<file path="config.mk">
export PLATFORM = ihp-sg13g2
export DESIGN_NAME = dti_pr_req_depack
export DESIGN_NICKNAME = d
export VERILOG_FILES = /design/src/rtl/dti_pack.sv /design/src/rtl/dti_pr_req_depack.sv
export SDC_FILE = /design/constraint.sdc
export NUM_CORES = 1
export LEC_CHECK = 0
export BUFFER_PORTS_ARGS = -buffer_cell sg13g2_buf_4
export CAP_MARGIN = 25
export CORE_MARGIN = 24
export CORE_UTILIZATION = 53
export DETAILED_ROUTE_END_ITERATION = 8
export GPL_ROUTABILITY_DRIVEN = 0
export GPL_TIMING_DRIVEN = 1
export PLACE_DENSITY = 0.84
export SETUP_SLACK_MARGIN = 0.5
export SYNTH_ARGS = -nofsm -noshare
export SYNTH_HDL_FRONTEND = slang
export SYNTH_SLANG_ARGS = --single-unit
export TNS_END_PERCENT = 50
</file>
<file path="constraint.sdc">
create_clock -name clk -period 4.56 [get_ports clk]
set_clock_uncertainty 0.15 [all_clocks]
set_input_delay 0.228 -clock clk [delete_from_list [all_inputs] [get_ports clk]]
set_output_delay 0.228 -clock clk [all_outputs]
set_load 0.01 [all_outputs]
</file>
<file path="src/rtl/dti_pack.sv">
// Shared widths and types for the DTI page-request path.
package dti_pack;

  localparam int unsigned CUSTOM_DATA_WIDTH = 32;
  localparam int unsigned CUSTOM_KEEP_WIDTH = 4;
  localparam int unsigned TBU_NUM_WIDTH     = 4;

  // One REQ flit as carried on req_payload: data in the upper bits, keep in the lower.
  typedef struct packed {
    logic [CUSTOM_DATA_WIDTH-1:0] data;
    logic [CUSTOM_KEEP_WIDTH-1:0] keep;
  } dti_flit_t;

  typedef enum logic [1:0] {
    IDLE,
    ACCUM,
    DROP,
    OUT
  } dti_depack_state_e;

endpackage

</file>
<file path="src/rtl/dti_pr_req_depack.sv">
// Rebuilds one multi-beat DTI message from the REQ flit stream and hands it
// to the protocol decoder; flags and counts malformed packets.
module dti_pr_req_depack
  import dti_pack::*;
#(
  parameter int unsigned MAX_BEATS = 4,
  parameter int unsigned ERR_CNT_W = 16
) (
  input  logic                                     clk,
  input  logic                                     rst,
  input  logic                                     req_valid,
  input  logic [CUSTOM_DATA_WIDTH+CUSTOM_KEEP_WIDTH-1:0] req_payload,
  input  logic                                     req_last,
  input  logic [TBU_NUM_WIDTH-1:0]                 req_srcid,
  input  logic [TBU_NUM_WIDTH-1:0]                 req_tgtid,
  input  logic                                     req_qos,
  output logic                                     req_threshold,
  output logic                                     req_ready,
  output logic                                     msg_valid,
  output logic [MAX_BEATS*CUSTOM_DATA_WIDTH-1:0]   msg_data,
  output logic [MAX_BEATS*CUSTOM_KEEP_WIDTH-1:0]   msg_keep,
  output logic [$clog2(MAX_BEATS+1)-1:0]           msg_beats,
  output logic [TBU_NUM_WIDTH-1:0]                 msg_srcid,
  output logic [TBU_NUM_WIDTH-1:0]                 msg_tgtid,
  output logic                                     msg_err,
  input  logic                                     msg_ready,
  output logic [ERR_CNT_W-1:0]                     err_cnt
);

  localparam int unsigned CNT_W = $clog2(MAX_BEATS + 1);

  dti_depack_state_e          r_state;
  logic [CNT_W-1:0]           r_cnt;
  logic [TBU_NUM_WIDTH-1:0]   r_srcid;
  logic [TBU_NUM_WIDTH-1:0]   r_tgtid;
  logic                       r_err;
  logic [ERR_CNT_W-1:0]       r_err_cnt;
  logic                       r_msg_valid;
  logic                       r_req_ready;

  dti_flit_t                  w_flit;
  logic                       w_take;
  logic                       w_first;
  logic                       w_acc;
  logic                       w_id_diff;
  logic                       w_unused;

  assign w_flit    = req_payload;
  assign w_take    = req_valid && r_req_ready;
  assign w_first   = w_take && (r_state == IDLE);
  assign w_acc     = w_take && (r_state == ACCUM);
  assign w_id_diff = (req_srcid != r_srcid) || (req_tgtid != r_tgtid);
  assign w_unused  = req_qos;

  // Control FSM; req_ready/msg_valid are registered alongside the state.
  always_ff @(posedge clk or posedge rst) begin
    if (rst) begin
      r_state     <= IDLE;
      r_cnt       <= '0;
      r_srcid     <= '0;
      r_tgtid     <= '0;
      r_err       <= 1'b0;
      r_err_cnt   <= '0;
      r_msg_valid <= 1'b0;
      r_req_ready <= 1'b1;
    end else begin
      case (r_state)
        IDLE: begin
          if (w_take) begin
            r_cnt   <= CNT_W'(1);
            r_srcid <= req_srcid;
            r_tgtid <= req_tgtid;
            r_err   <= 1'b0;
            if (req_last) begin
              r_state     <= OUT;
              r_msg_valid <= 1'b1;
              r_req_ready <= 1'b0;
            end else begin
              r_state <= ACCUM;
            end
          end
        end
        ACCUM: begin
          if (w_take) begin
            r_cnt <= r_cnt + CNT_W'(1);
            if (w_id_diff) begin
              r_err <= 1'b1;
            end
            if (req_last) begin
              r_state     <= OUT;
              r_msg_valid <= 1'b1;
              r_req_ready <= 1'b0;
            end else if (r_cnt + CNT_W'(1) == CNT_W'(MAX_BEATS)) begin
              // Buffer full without last: the rest of the packet is discarded.
              r_err   <= 1'b1;
              r_state <= DROP;
            end
          end
        end
        DROP: begin
          if (w_take && req_last) begin
            r_state     <= OUT;
            r_msg_valid <= 1'b1;
            r_req_ready <= 1'b0;
          end
        end
        OUT: begin
          if (msg_ready) begin
            r_state     <= IDLE;
            r_msg_valid <= 1'b0;
            r_req_ready <= 1'b1;
            if (r_err && (r_err_cnt != '1)) begin
              r_err_cnt <= r_err_cnt + ERR_CNT_W'(1);
            end
          end
        end
        default: begin
          r_state     <= IDLE;
          r_msg_valid <= 1'b0;
          r_req_ready <= 1'b1;
        end
      endcase
    end
  end

  // Message buffer: one slot per beat, first flit of a message wipes the rest.
  for (genvar g = 0; g < MAX_BEATS; g++) begin : g_slot
    logic [CUSTOM_DATA_WIDTH-1:0] r_data;
    logic [CUSTOM_KEEP_WIDTH-1:0] r_keep;

    always_ff @(posedge clk or posedge rst) begin
      if (rst) begin
        r_data <= '0;
        r_keep <= '0;
      end else if (w_first) begin
        r_data <= (g == 0) ? w_flit.data : '0;
        r_keep <= (g == 0) ? w_flit.keep : '0;
      end else if (w_acc && (r_cnt == CNT_W'(g))) begin
        r_data <= w_flit.data;
        r_keep <= w_flit.keep;
      end
    end

    assign msg_data[g*CUSTOM_DATA_WIDTH +: CUSTOM_DATA_WIDTH] = r_data;
    assign msg_keep[g*CUSTOM_KEEP_WIDTH +: CUSTOM_KEEP_WIDTH] = r_keep;
  end

  assign req_threshold = 1'b1;
  assign req_ready     = r_req_ready;
  assign msg_valid     = r_msg_valid;
  assign msg_beats     = r_cnt;
  assign msg_srcid     = r_srcid;
  assign msg_tgtid     = r_tgtid;
  assign msg_err       = r_err;
  assign err_cnt       = r_err_cnt;

endmodule
</file>
==> reports/qor.yml, run 1 <==
synth_cells: 714
failed_checks: "max-fanout violations"
finalCoreUtilization_pct: 75.65
syn_avg_cell_area_sq_um: 19.47
hold_ws_ns: 0.1475
finalCritPeriodShare_pct: 51.92
clkLatencyLatePin_ns: 0.37
cp.required_ns: 4.65
antenna_found_initial: 0
tritoncts: "done"
numClockSinks: 176
tightest_slew_ns: 0.9976
ys_warn_count: 1
coreArea_sq_mm: 0.02568
slew_headroom_pct: 60.21
cts_resized: 0
worstSetupPathType: "primary input to flip-flop"
cts_setup_buffers: 0
critPathArrivalTime_ns: 2.46
n_tap_cell: 0
hp-class: "flip-flop to flip-flop"
outcome: "finished, violations left"
drt_iter0_markers: 375
fin_nets: 1118
ys_seq_area_share_pct: 62.04
routedWlPerCell_um: 32.32
powerDensity_mw_per_mm2: 200.9
ys_ff_latch: 176
max-vdd-ir-drop_uv: 3350
initial_core_util_pct: 54.12
die_x_um: 209.9
ys.flop_type: "dfrbpq_1"
numPortBuffers: 222
slew_viol_final: 0
num_vias: 6593
cp-end-kind: "flip-flop"
drc: 0
yosysMostFrequentCell: "nand2_1"
grt_pass1_vias: 6682
synth_cell_type_count: 32
drt_wl_total_um: 34970
dp_hpwl_um: 25320
die_y_um: 209.9
grt_overflow: 0
crit_fanout: 8
hold_viol: 0
syn_to_final_growth_pct: 39.79
cts_made_buffers: 49
fin_area_sq_mm: 0.01943
cts_buffer_depth: 3
num_rows: 42
final.setup.tns_ns: 0
via_per_inst: 6.093
rsz0062_at_grt: "no"
synthDominantCellAreaShare_pct: 62.04
worstSetupStartpointType: "primary input"
placed_cell_area_sq_mm: 0.01700
setup_viol: 0
drv_fanout: 1
max_freq_ghz: 0.4223
grt.total_usage_pct: 10.40
io_pins: 225
yosys-top-cells-area: "dfrbpq_1, nand2_1, a21oi_1"
synth_top_cell_by_area: "dfrbpq_1"
synth_common_cells: "nand2_1, dfrbpq_1, a21oi_1, mux2_1, buf_2"
clkSlewWorstSetupHoldPaths_ns: 0.03
grt_max_degree: 17
netlist_area_sq_mm: 0.01390
power_leakage_uw: 0.5883
ant_nets: 0
firstDrtPassIters: 5
htree_levels: 5
dieArea_sq_mm: 0.04407
maxCapViolations: 0
period_needed_ns: 2.368
grt_pass1_wl_um: 52220
layout-drive-gt1-share_pct: 25.23
antenna_cells: 0
clockRootBuffer: "buf_8"
synthesis.nets: 764
==> worst max-delay path, stage by stage <==
cell           delay, ns
dlygate4sd3_1       0.35
buf_4               0.10
nand2b_1            0.18
nor4_1              0.84
buf_1               0.34
buf_1               0.22
nand2_1             0.12
a21oi_1             0.09
==> report_power, final <==
| part | internal, uW | switching, uW |
|---|---|---|
| Combinational | 108 | 87.4 |
| Clock | 1050 | 509 |
| Sequential | 2130 | 18.8 |
==> metrics by stage <==
| stage | total power [uW] | instances | setup slack, ns |
|---|---|---|---|
| 2_1_floorplan | 2228 | 714 | 0.9841 |
| 3_3_place_gp | 2326 | 966 | 2.309 |
| 3_5_place_dp | 2331 | 966 | 2.258 |
| 4_1_cts | 3902 | 1082 | 2.268 |
| 5_1_grt | 3994 | 1082 | 2.076 |
| 6_report | 3903 | 1082 | 2.192 |
==> area by class of cell <==
cell class | count | area, sq um
sequential | 176 | 8622
fill | 973 | 6252
timing repair buffer | 355 | 4650
multi-input combinational | 477 | 4514
clock buffer | 49 | 1504
clock inverter | 16 | 87.09
inverter | 8 | 43.55
tie | 1 | 7.258
==> sequential cells by signal (all words and copies together) (netlist names) <==
name,cells
req_ready,1
g_slot.r_data,128
msg_beats,3
msg_valid,1
msg_srcid,4
msg_tgtid,4
msg_err,1
r_state,2
err_cnt,16
g_slot.r_keep,16
==> cell usage in the layout (no fill, tap or decap), types with 2 or more instances in the layout <==
master / n
and2_1: 4
buf_1: 82
or4_1: 3
or2_1: 2
nand3b_1: 2
nor3_1: 5
nand3_1: 6
inv_1: 24
nand4_1: 7
and4_1: 4
nand2b_1: 6
nor2_1: 10
a21oi_1: 117
nand2_1: 228
dfrbpq_1: 176
nor4_1: 4
mux2_1: 48
dlygate4sd3_1: 51
buf_8: 33
o21ai_1: 7
buf_16: 16
buf_4: 222
xnor2_1: 11
xor2_1: 5
a22oi_1: 2
==> layer usage <==
metal   up-vias  global-route usage [%]  wire (um)
Metal5        -                       0          0
Metal3      195                   15.13      14440
Metal4        0                  0.4529       1284
Metal2     3144                   27.40      19250
Metal1     3254                       -          -
==> cell families after synthesis <==
logic type / after synthesis / synth area share [%]
buffers and inverters: 60 / 5.431
AOI/OAI and AO/OA: 127 / 8.355
other: 1 / 0.05222
xor gates and xnor gates: 16 / 1.671
DFF: 176 / 62.04
and+or+nand+nor: 286 / 16.19
muxes: 48 / 6.266
==> worst paths after layout <==
kind	start	depth (start not counted)	slack (ns)	endpoint
min in group asynchronous	rst	3	0.38	g_slot[3].r_data[15]$_DFFE_PP0P_
max reg2reg	req_ready$_DFFE_PP1P_	6	2.27	g_slot[1].r_data[17]$_DFFE_PP0P_
min reg2reg	err_cnt[12]$_DFFE_PP0P_	1	0.15	err_cnt[12]$_DFFE_PP0P_
max	req_valid	8	2.19	g_slot[1].r_data[17]$_DFFE_PP0P_
max in group asynchronous	rst	8	2.70	g_slot[2].r_data[24]$_DFFE_PP0P_
min	err_cnt[12]$_DFFE_PP0P_	1	0.15	err_cnt[12]$_DFFE_PP0P_
==> what timing repair did <==
item	in CTS	in global routing
setup endpoints to repair	0	0
hold endpoints to repair	158	0
hold buffers	51	0
Power figures use the tool's default switching activity.
==> run 2: changes to the inputs <==
==> constraint.sdc (replaced) <==
create_clock -name clk -period 2.3 [get_ports clk]
set_clock_uncertainty 0.15 [all_clocks]
set_input_delay 0.115 -clock clk [delete_from_list [all_inputs] [get_ports clk]]
set_output_delay 0.115 -clock clk [all_outputs]
set_load 0.01 [all_outputs]
==> run 2 against run 1 <==
- the run still ends with max-fanout violations unresolved
- utilization increased by 0.46 points
- die area unchanged
- clock-buffer cell count unchanged
- routed wire length increased by 4.7%
- power increased by 99%
- sequential cell count unchanged
==> reports/qor.yml, run 2 (synthesis results as in run 1) <==
outcome: "finished, violations left"
failed_checks: "max-fanout violations"
maxCapViolations: 0
drt_iter0_markers: 463
final.setup.tns_ns: 0
tritoncts: "done"
syn_to_final_growth_pct: 40.64
antenna_found_initial: 0
routedWlPerCell_um: 33.51
clkSlewWorstSetupHoldPaths_ns: 0.03
timing.rr.end: "g_slot[3].r_data[27]$_DFFE_PP0P_"
hold_path_depth: 1
htree_levels: 5
cts_made_buffers: 49
mostFrequentLayoutCells: "nand2_1, buf_4, dfrbpq_1"
n_tap_cell: 0
hp-class: "flip-flop to flip-flop"
finalCritPeriodShare_pct: 73.13
hp-start: "err_cnt[12]$_DFFE_PP0P_"
numPortBuffers: 222
layout_commonest_cell: "nand2_1"
switchingPower_uw: 1249
antenna_cells: 0
grt.total_usage_pct: 11.00
die_y_um: 209.9
min_to: "err_cnt[12]$_DFFE_PP0P_"
initial_core_util_pct: 54.12
grt_pass1_wl_um: 54770
largest_reg_flops: 128
num_vias: 6831
drt_wl_total_um: 36630
clkLatencyLatePin_ns: 0.37
grt_overflow: 0
period_needed_ns: 1.682
num_rows: 42
tightest_slew_ns: 0.3676
rsz0062_at_grt: "yes"
cp-end-kind: "flip-flop"
clockRootBuffer: "buf_8"
max_freq_ghz: 0.5945
power_leakage_uw: 0.5808
fin_nets: 1129
dieArea_sq_mm: 0.04407
rrSetupSlack_ns: 0.62
crit_fanout: 8
switching_share_pct: 16.08
grt_pass1_vias: 6928
coreArea_sq_mm: 0.02568
finalCoreUtilization_pct: 76.11
critPathArrivalTime_ns: 1.78
cts_buffer_depth: 3
dp_hpwl_um: 25600
hold_viol: 0
powerDensity_mw_per_mm2: 397.4
firstDrtPassIters: 5
worstSetupStartpointType: "flip-flop"
drc: 0
max-vdd-ir-drop_uv: 9074
setup_viol: 0
numClockSinks: 176
grt_max_degree: 17
die_x_um: 209.9
worstRegToRegCells: 6
clkPwrFrac_pct: 40.2
regMostFlops: "g_slot.r_data"
worstSetupPathType: "flip-flop to flip-flop"
cp.required_ns: 2.39
slew_viol_final: 0
slew_headroom_pct: 85.34
via_per_inst: 6.250
cts_setup_buffers: 0
ant_nets: 0
io_pins: 225
regToRegStartpoint: "msg_beats[1]$_DFFE_PP0P_"
drv_fanout: 1
layout-drive-gt1-share_pct: 26.08
intPower_uw: 6517
power_frac_comb_pct: 5.0
power_frac_seq_pct: 54.8
## run 2: metrics by stage
step | instances | worst slack [ns] | cell area (sq um) | power [uW] | hold slack [ns]
5_1_grt | 1093 | 0.4942 | 19550 | 7943 | 0.1233
3_5_place_dp | 977 | 0.4822 | 17110 | 4621 | 0.1355
6_report | 1093 | 0.6180 | 19550 | 7767 | 0.1415
3_3_place_gp | 977 | 0.6099 | 17110 | 4611 | 0.1341
2_1_floorplan | 714 | 1.009 | 13900 | 4384 | 0.06604
4_1_cts | 1093 | 0.5794 | 19540 | 7742 | 0.1311
## run 2: layer usage
layer	GRT usage [%]	wire (um)
Metal2	29.25	19820
Metal3	15.77	15120
Metal4	0.5219	1666
Metal5	0	17
## run 2: how the worst max path moves through the flow
stage	start	endpoint	slack, ns	cells after the start
3_3_place_gp	msg_beats[1]$_DFFE_PP0P_	g_slot[3].r_data[11]$_DFFE_PP0P_	0.61	6
5_1_grt	msg_beats[1]$_DFFE_PP0P_	g_slot[3].r_data[16]$_DFFE_PP0P_	0.49	6
4_1_cts	req_ready$_DFFE_PP1P_	g_slot[0].r_data[6]$_DFFE_PP0P_	0.58	6
3_5_place_dp	msg_beats[0]$_DFFE_PP0P_	g_slot[3].r_data[4]$_DFFE_PP0P_	0.48	6
6_report	msg_beats[1]$_DFFE_PP0P_	g_slot[3].r_data[27]$_DFFE_PP0P_	0.62	6
2_1_floorplan	r_state[0]$_DFFE_PP0P_	err_cnt[11]$_DFFE_PP0P_	1.01	6
## run 2: critical path: stages, from the launching register on
cell      delay (ns)
dfrbpq_1        0.25
nand3b_1        0.23
nand3b_1        0.39
buf_2           0.24
buf_1           0.15
nand2_1         0.08
a21oi_1         0.07
## run 2: final cells by class
type	instances	area (sq um)
Clock inverter	16	87.09
Fill cell	967	6134
Multi-Input combinational cell	477	4525
Timing Repair Buffer	366	4752
Sequential cell	176	8622
Inverter	8	48.99
Clock buffer	49	1504
Tie cell	1	7.258
## run 2: timing repair
action / 4_1_cts / 5_1_grt
gates resized for setup: 1 / 3
setup endpoints to repair: 7 / 27
hold buffers: 51 / 0
hold endpoints to repair: 164 / 0
## run 2: power by group through the flow
stage,logic [uW],registers [uW],clock network (uW)
3_3_place_gp,326,4290,0
6_report,390,4260,3120
5_1_grt,419,4260,3260
4_1_cts,389,4260,3100
3_5_place_dp,333,4290,0
2_1_floorplan,83.3,4300,0
==> run 3: changes to the inputs <==
--- a/config.mk
+++ b/config.mk
@@ -8,11 +8,11 @@
 export BUFFER_PORTS_ARGS = -buffer_cell sg13g2_buf_4
 export CAP_MARGIN = 25
 export CORE_MARGIN = 24
-export CORE_UTILIZATION = 53
+export CORE_UTILIZATION = 48
 export DETAILED_ROUTE_END_ITERATION = 8
 export GPL_ROUTABILITY_DRIVEN = 0
 export GPL_TIMING_DRIVEN = 1
-export PLACE_DENSITY = 0.84
+export PLACE_DENSITY = 0.8
 export SETUP_SLACK_MARGIN = 0.5
 export SYNTH_ARGS = -nofsm -noshare
 export SYNTH_HDL_FRONTEND = slang
==> constraint.sdc (replaced) <==
create_clock -name clk -period 1.35 [get_ports clk]
set_clock_uncertainty 0.15 [all_clocks]
set_input_delay 0.0675 -clock clk [delete_from_list [all_inputs] [get_ports clk]]
set_output_delay 0.0675 -clock clk [all_outputs]
set_load 0.01 [all_outputs]
==> run 3 against run 2 <==
- the run ends with negative hold slack, max-fanout violations unresolved
- critical path type unchanged
- cell count increased by 12%
- maximum frequency is 26% higher
- sequential share of layout area fell by 8.5 points
- cell area increased by 24%
- critical endpoint is now g_slot[3].r_data[26]$_DFFE_PP0P_
==> reports/qor.yml, run 3 (synthesis results as in run 1) <==
clkLatencyLatePin_ns: 0.37
numClockSinks: 176
drv_fanout: 1
hold_path_depth: 6
hold_ws_ns: -0.08673
n_tap_cell: 0
drc: 0
firstDrtPassIters: 5
grt_pass1_vias: 7496
worstSetupPathType: "flip-flop to flip-flop"
fin_area_sq_mm: 0.02433
power.total_uw: 13490
grt_max_degree: 17
placed_cell_area_sq_mm: 0.01776
slew_headroom_pct: 88.71
mostFrequentLayoutCells: "buf_4, nand2_2, dfrbpq_1"
num_rows: 44
grt.total_usage_pct: 11.45
tritoncts: "done"
initial_core_util_pct: 49.18
rrSetupSlack_ns: 0.02
layout_commonest_cell: "buf_4"
critPathArrivalTime_ns: 1.43
crit_start: "req_ready$_DFFE_PP1P_"
drt_iter0_markers: 579
finalCritPeriodShare_pct: 98.57
io_pins: 225
cts_made_buffers: 49
clockRootBuffer: "buf_8"
largest_reg_flops: 128
antenna_cells: 0
worstRegToRegCells: 9
clkSlewWorstSetupHoldPaths_ns: 0.03
crit_fanout: 8
numPortBuffers: 222
hp-class: "primary input to flip-flop"
cp.required_ns: 1.45
timing.rr.end: "g_slot[3].r_data[26]$_DFFE_PP0P_"
dieArea_sq_mm: 0.04759
failed_checks: "negative hold slack, max-fanout violations"
antenna_found_initial: 0
maxCapViolations: 0
num_vias: 7811
min_to: "msg_err$_DFFE_PP0P_"
routedWlPerCell_um: 39.00
grt_overflow: 0
postCtsHoldBufs: 56
syn_to_final_growth_pct: 75.07
regMostFlops: "g_slot.r_data"
setup_viol: 0
slew_viol_final: 0
die_y_um: 218.2
outcome: "finished, violations left"
powerDensity_mw_per_mm2: 554.5
cts_buffer_depth: 3
max-vdd-ir-drop_uv: 6400
ant_nets: 0
regToRegStartpoint: "req_ready$_DFFE_PP1P_"
fin_nets: 1261
dp_hpwl_um: 26690
max_freq_ghz: 0.7515
rsz0062_at_grt: "yes"
coreArea_sq_mm: 0.02826
htree_levels: 5
period_needed_ns: 1.331
via_per_inst: 6.376
layout-drive-gt1-share_pct: 58.45
hold_viol: 7
cp-end-kind: "flip-flop"
hp-start: "req_valid"
tightest_slew_ns: 0.2830
die_x_um: 218.2
drt_wl_total_um: 47780
power_leakage_uw: 0.5882
worstSetupStartpointType: "flip-flop"
grt_pass1_wl_um: 61540
[run 3: cell type report]
| type | count | area [sq um] |
|---|---|---|
| fillers | 749 | 3930 |
| repair buffers | 498 | 8248 |
| multi-input cells | 477 | 5757 |
| tie cells | 1 | 7.258 |
| inverters | 8 | 72.58 |
| clock buffers | 49 | 1504 |
| clock inverters | 16 | 87.09 |
| flip-flops and latches | 176 | 8655 |
[run 3: per-stage QoR]
stage	cells	TNS [ns]	setup slack [ns]	utilization [%]
2_1_floorplan	714	0	0.1156	-
4_1_cts	1192	0	0.1064	80.43
3_5_place_dp	1014	-0.2125	-0.05002	62.85
5_1_grt	1225	-0.2791	-0.05598	86.09
3_3_place_gp	1014	0	0.03800	62.85
6_report	1225	0	0.01929	86.09
[run 3: critical path: stages (launching register included)]
cell and delay [ns]:
dfrbpq_1 0.18, buf_1 0.07, buf_2 0.09, nor2b_2 0.09, buf_1 0.09, nand3b_1 0.14, buf_4 0.15, buf_8 0.10
nand2_1 0.07, a21oi_2 0.08
[run 3: worst max path at each step]
stage                                       endpoint  slack, ns  cells past startpoint
floorplan                    err_cnt[11]$_DFFE_PP0P_       0.12                      6
global placement    g_slot[3].r_data[19]$_DFFE_PP0P_       0.04                      6
detailed placement  g_slot[3].r_data[23]$_DFFE_PP0P_      -0.05                      6
CTS                  g_slot[1].r_keep[0]$_DFFE_PP0P_       0.11                      7
global route        g_slot[3].r_data[26]$_DFFE_PP0P_      -0.06                      9
finish              g_slot[3].r_data[26]$_DFFE_PP0P_       0.02                      9
[run 3: routing by layer]
metal / share of wire (%) / GRT usage [%] / up-vias / routed length [um]
Metal5: 0.17 / 0 / - / 82
Metal4: 5.3 / 0.4965 / 9 / 2543
Metal3: 38 / 15.96 / 362 / 18290
Metal2: 56 / 31.10 / 3880 / 26860
Metal1: - / - / 3560 / -
[run 3: power by group]
group	switching, uW	internal [uW]	total [uW]
Sequential	86.3	7190	7280
Combinational	375	431	807
Clock	1850	3560	5410
Total	2310	11200	13500
[run 3: repair_timing]
item / in CTS / in global routing
resized for setup: 309 / 212
hold endpoints to repair: 191 / 7
endpoints found under the setup margin: 350 / 369
pin swaps: 123 / 124
setup buffers: 57 / 33
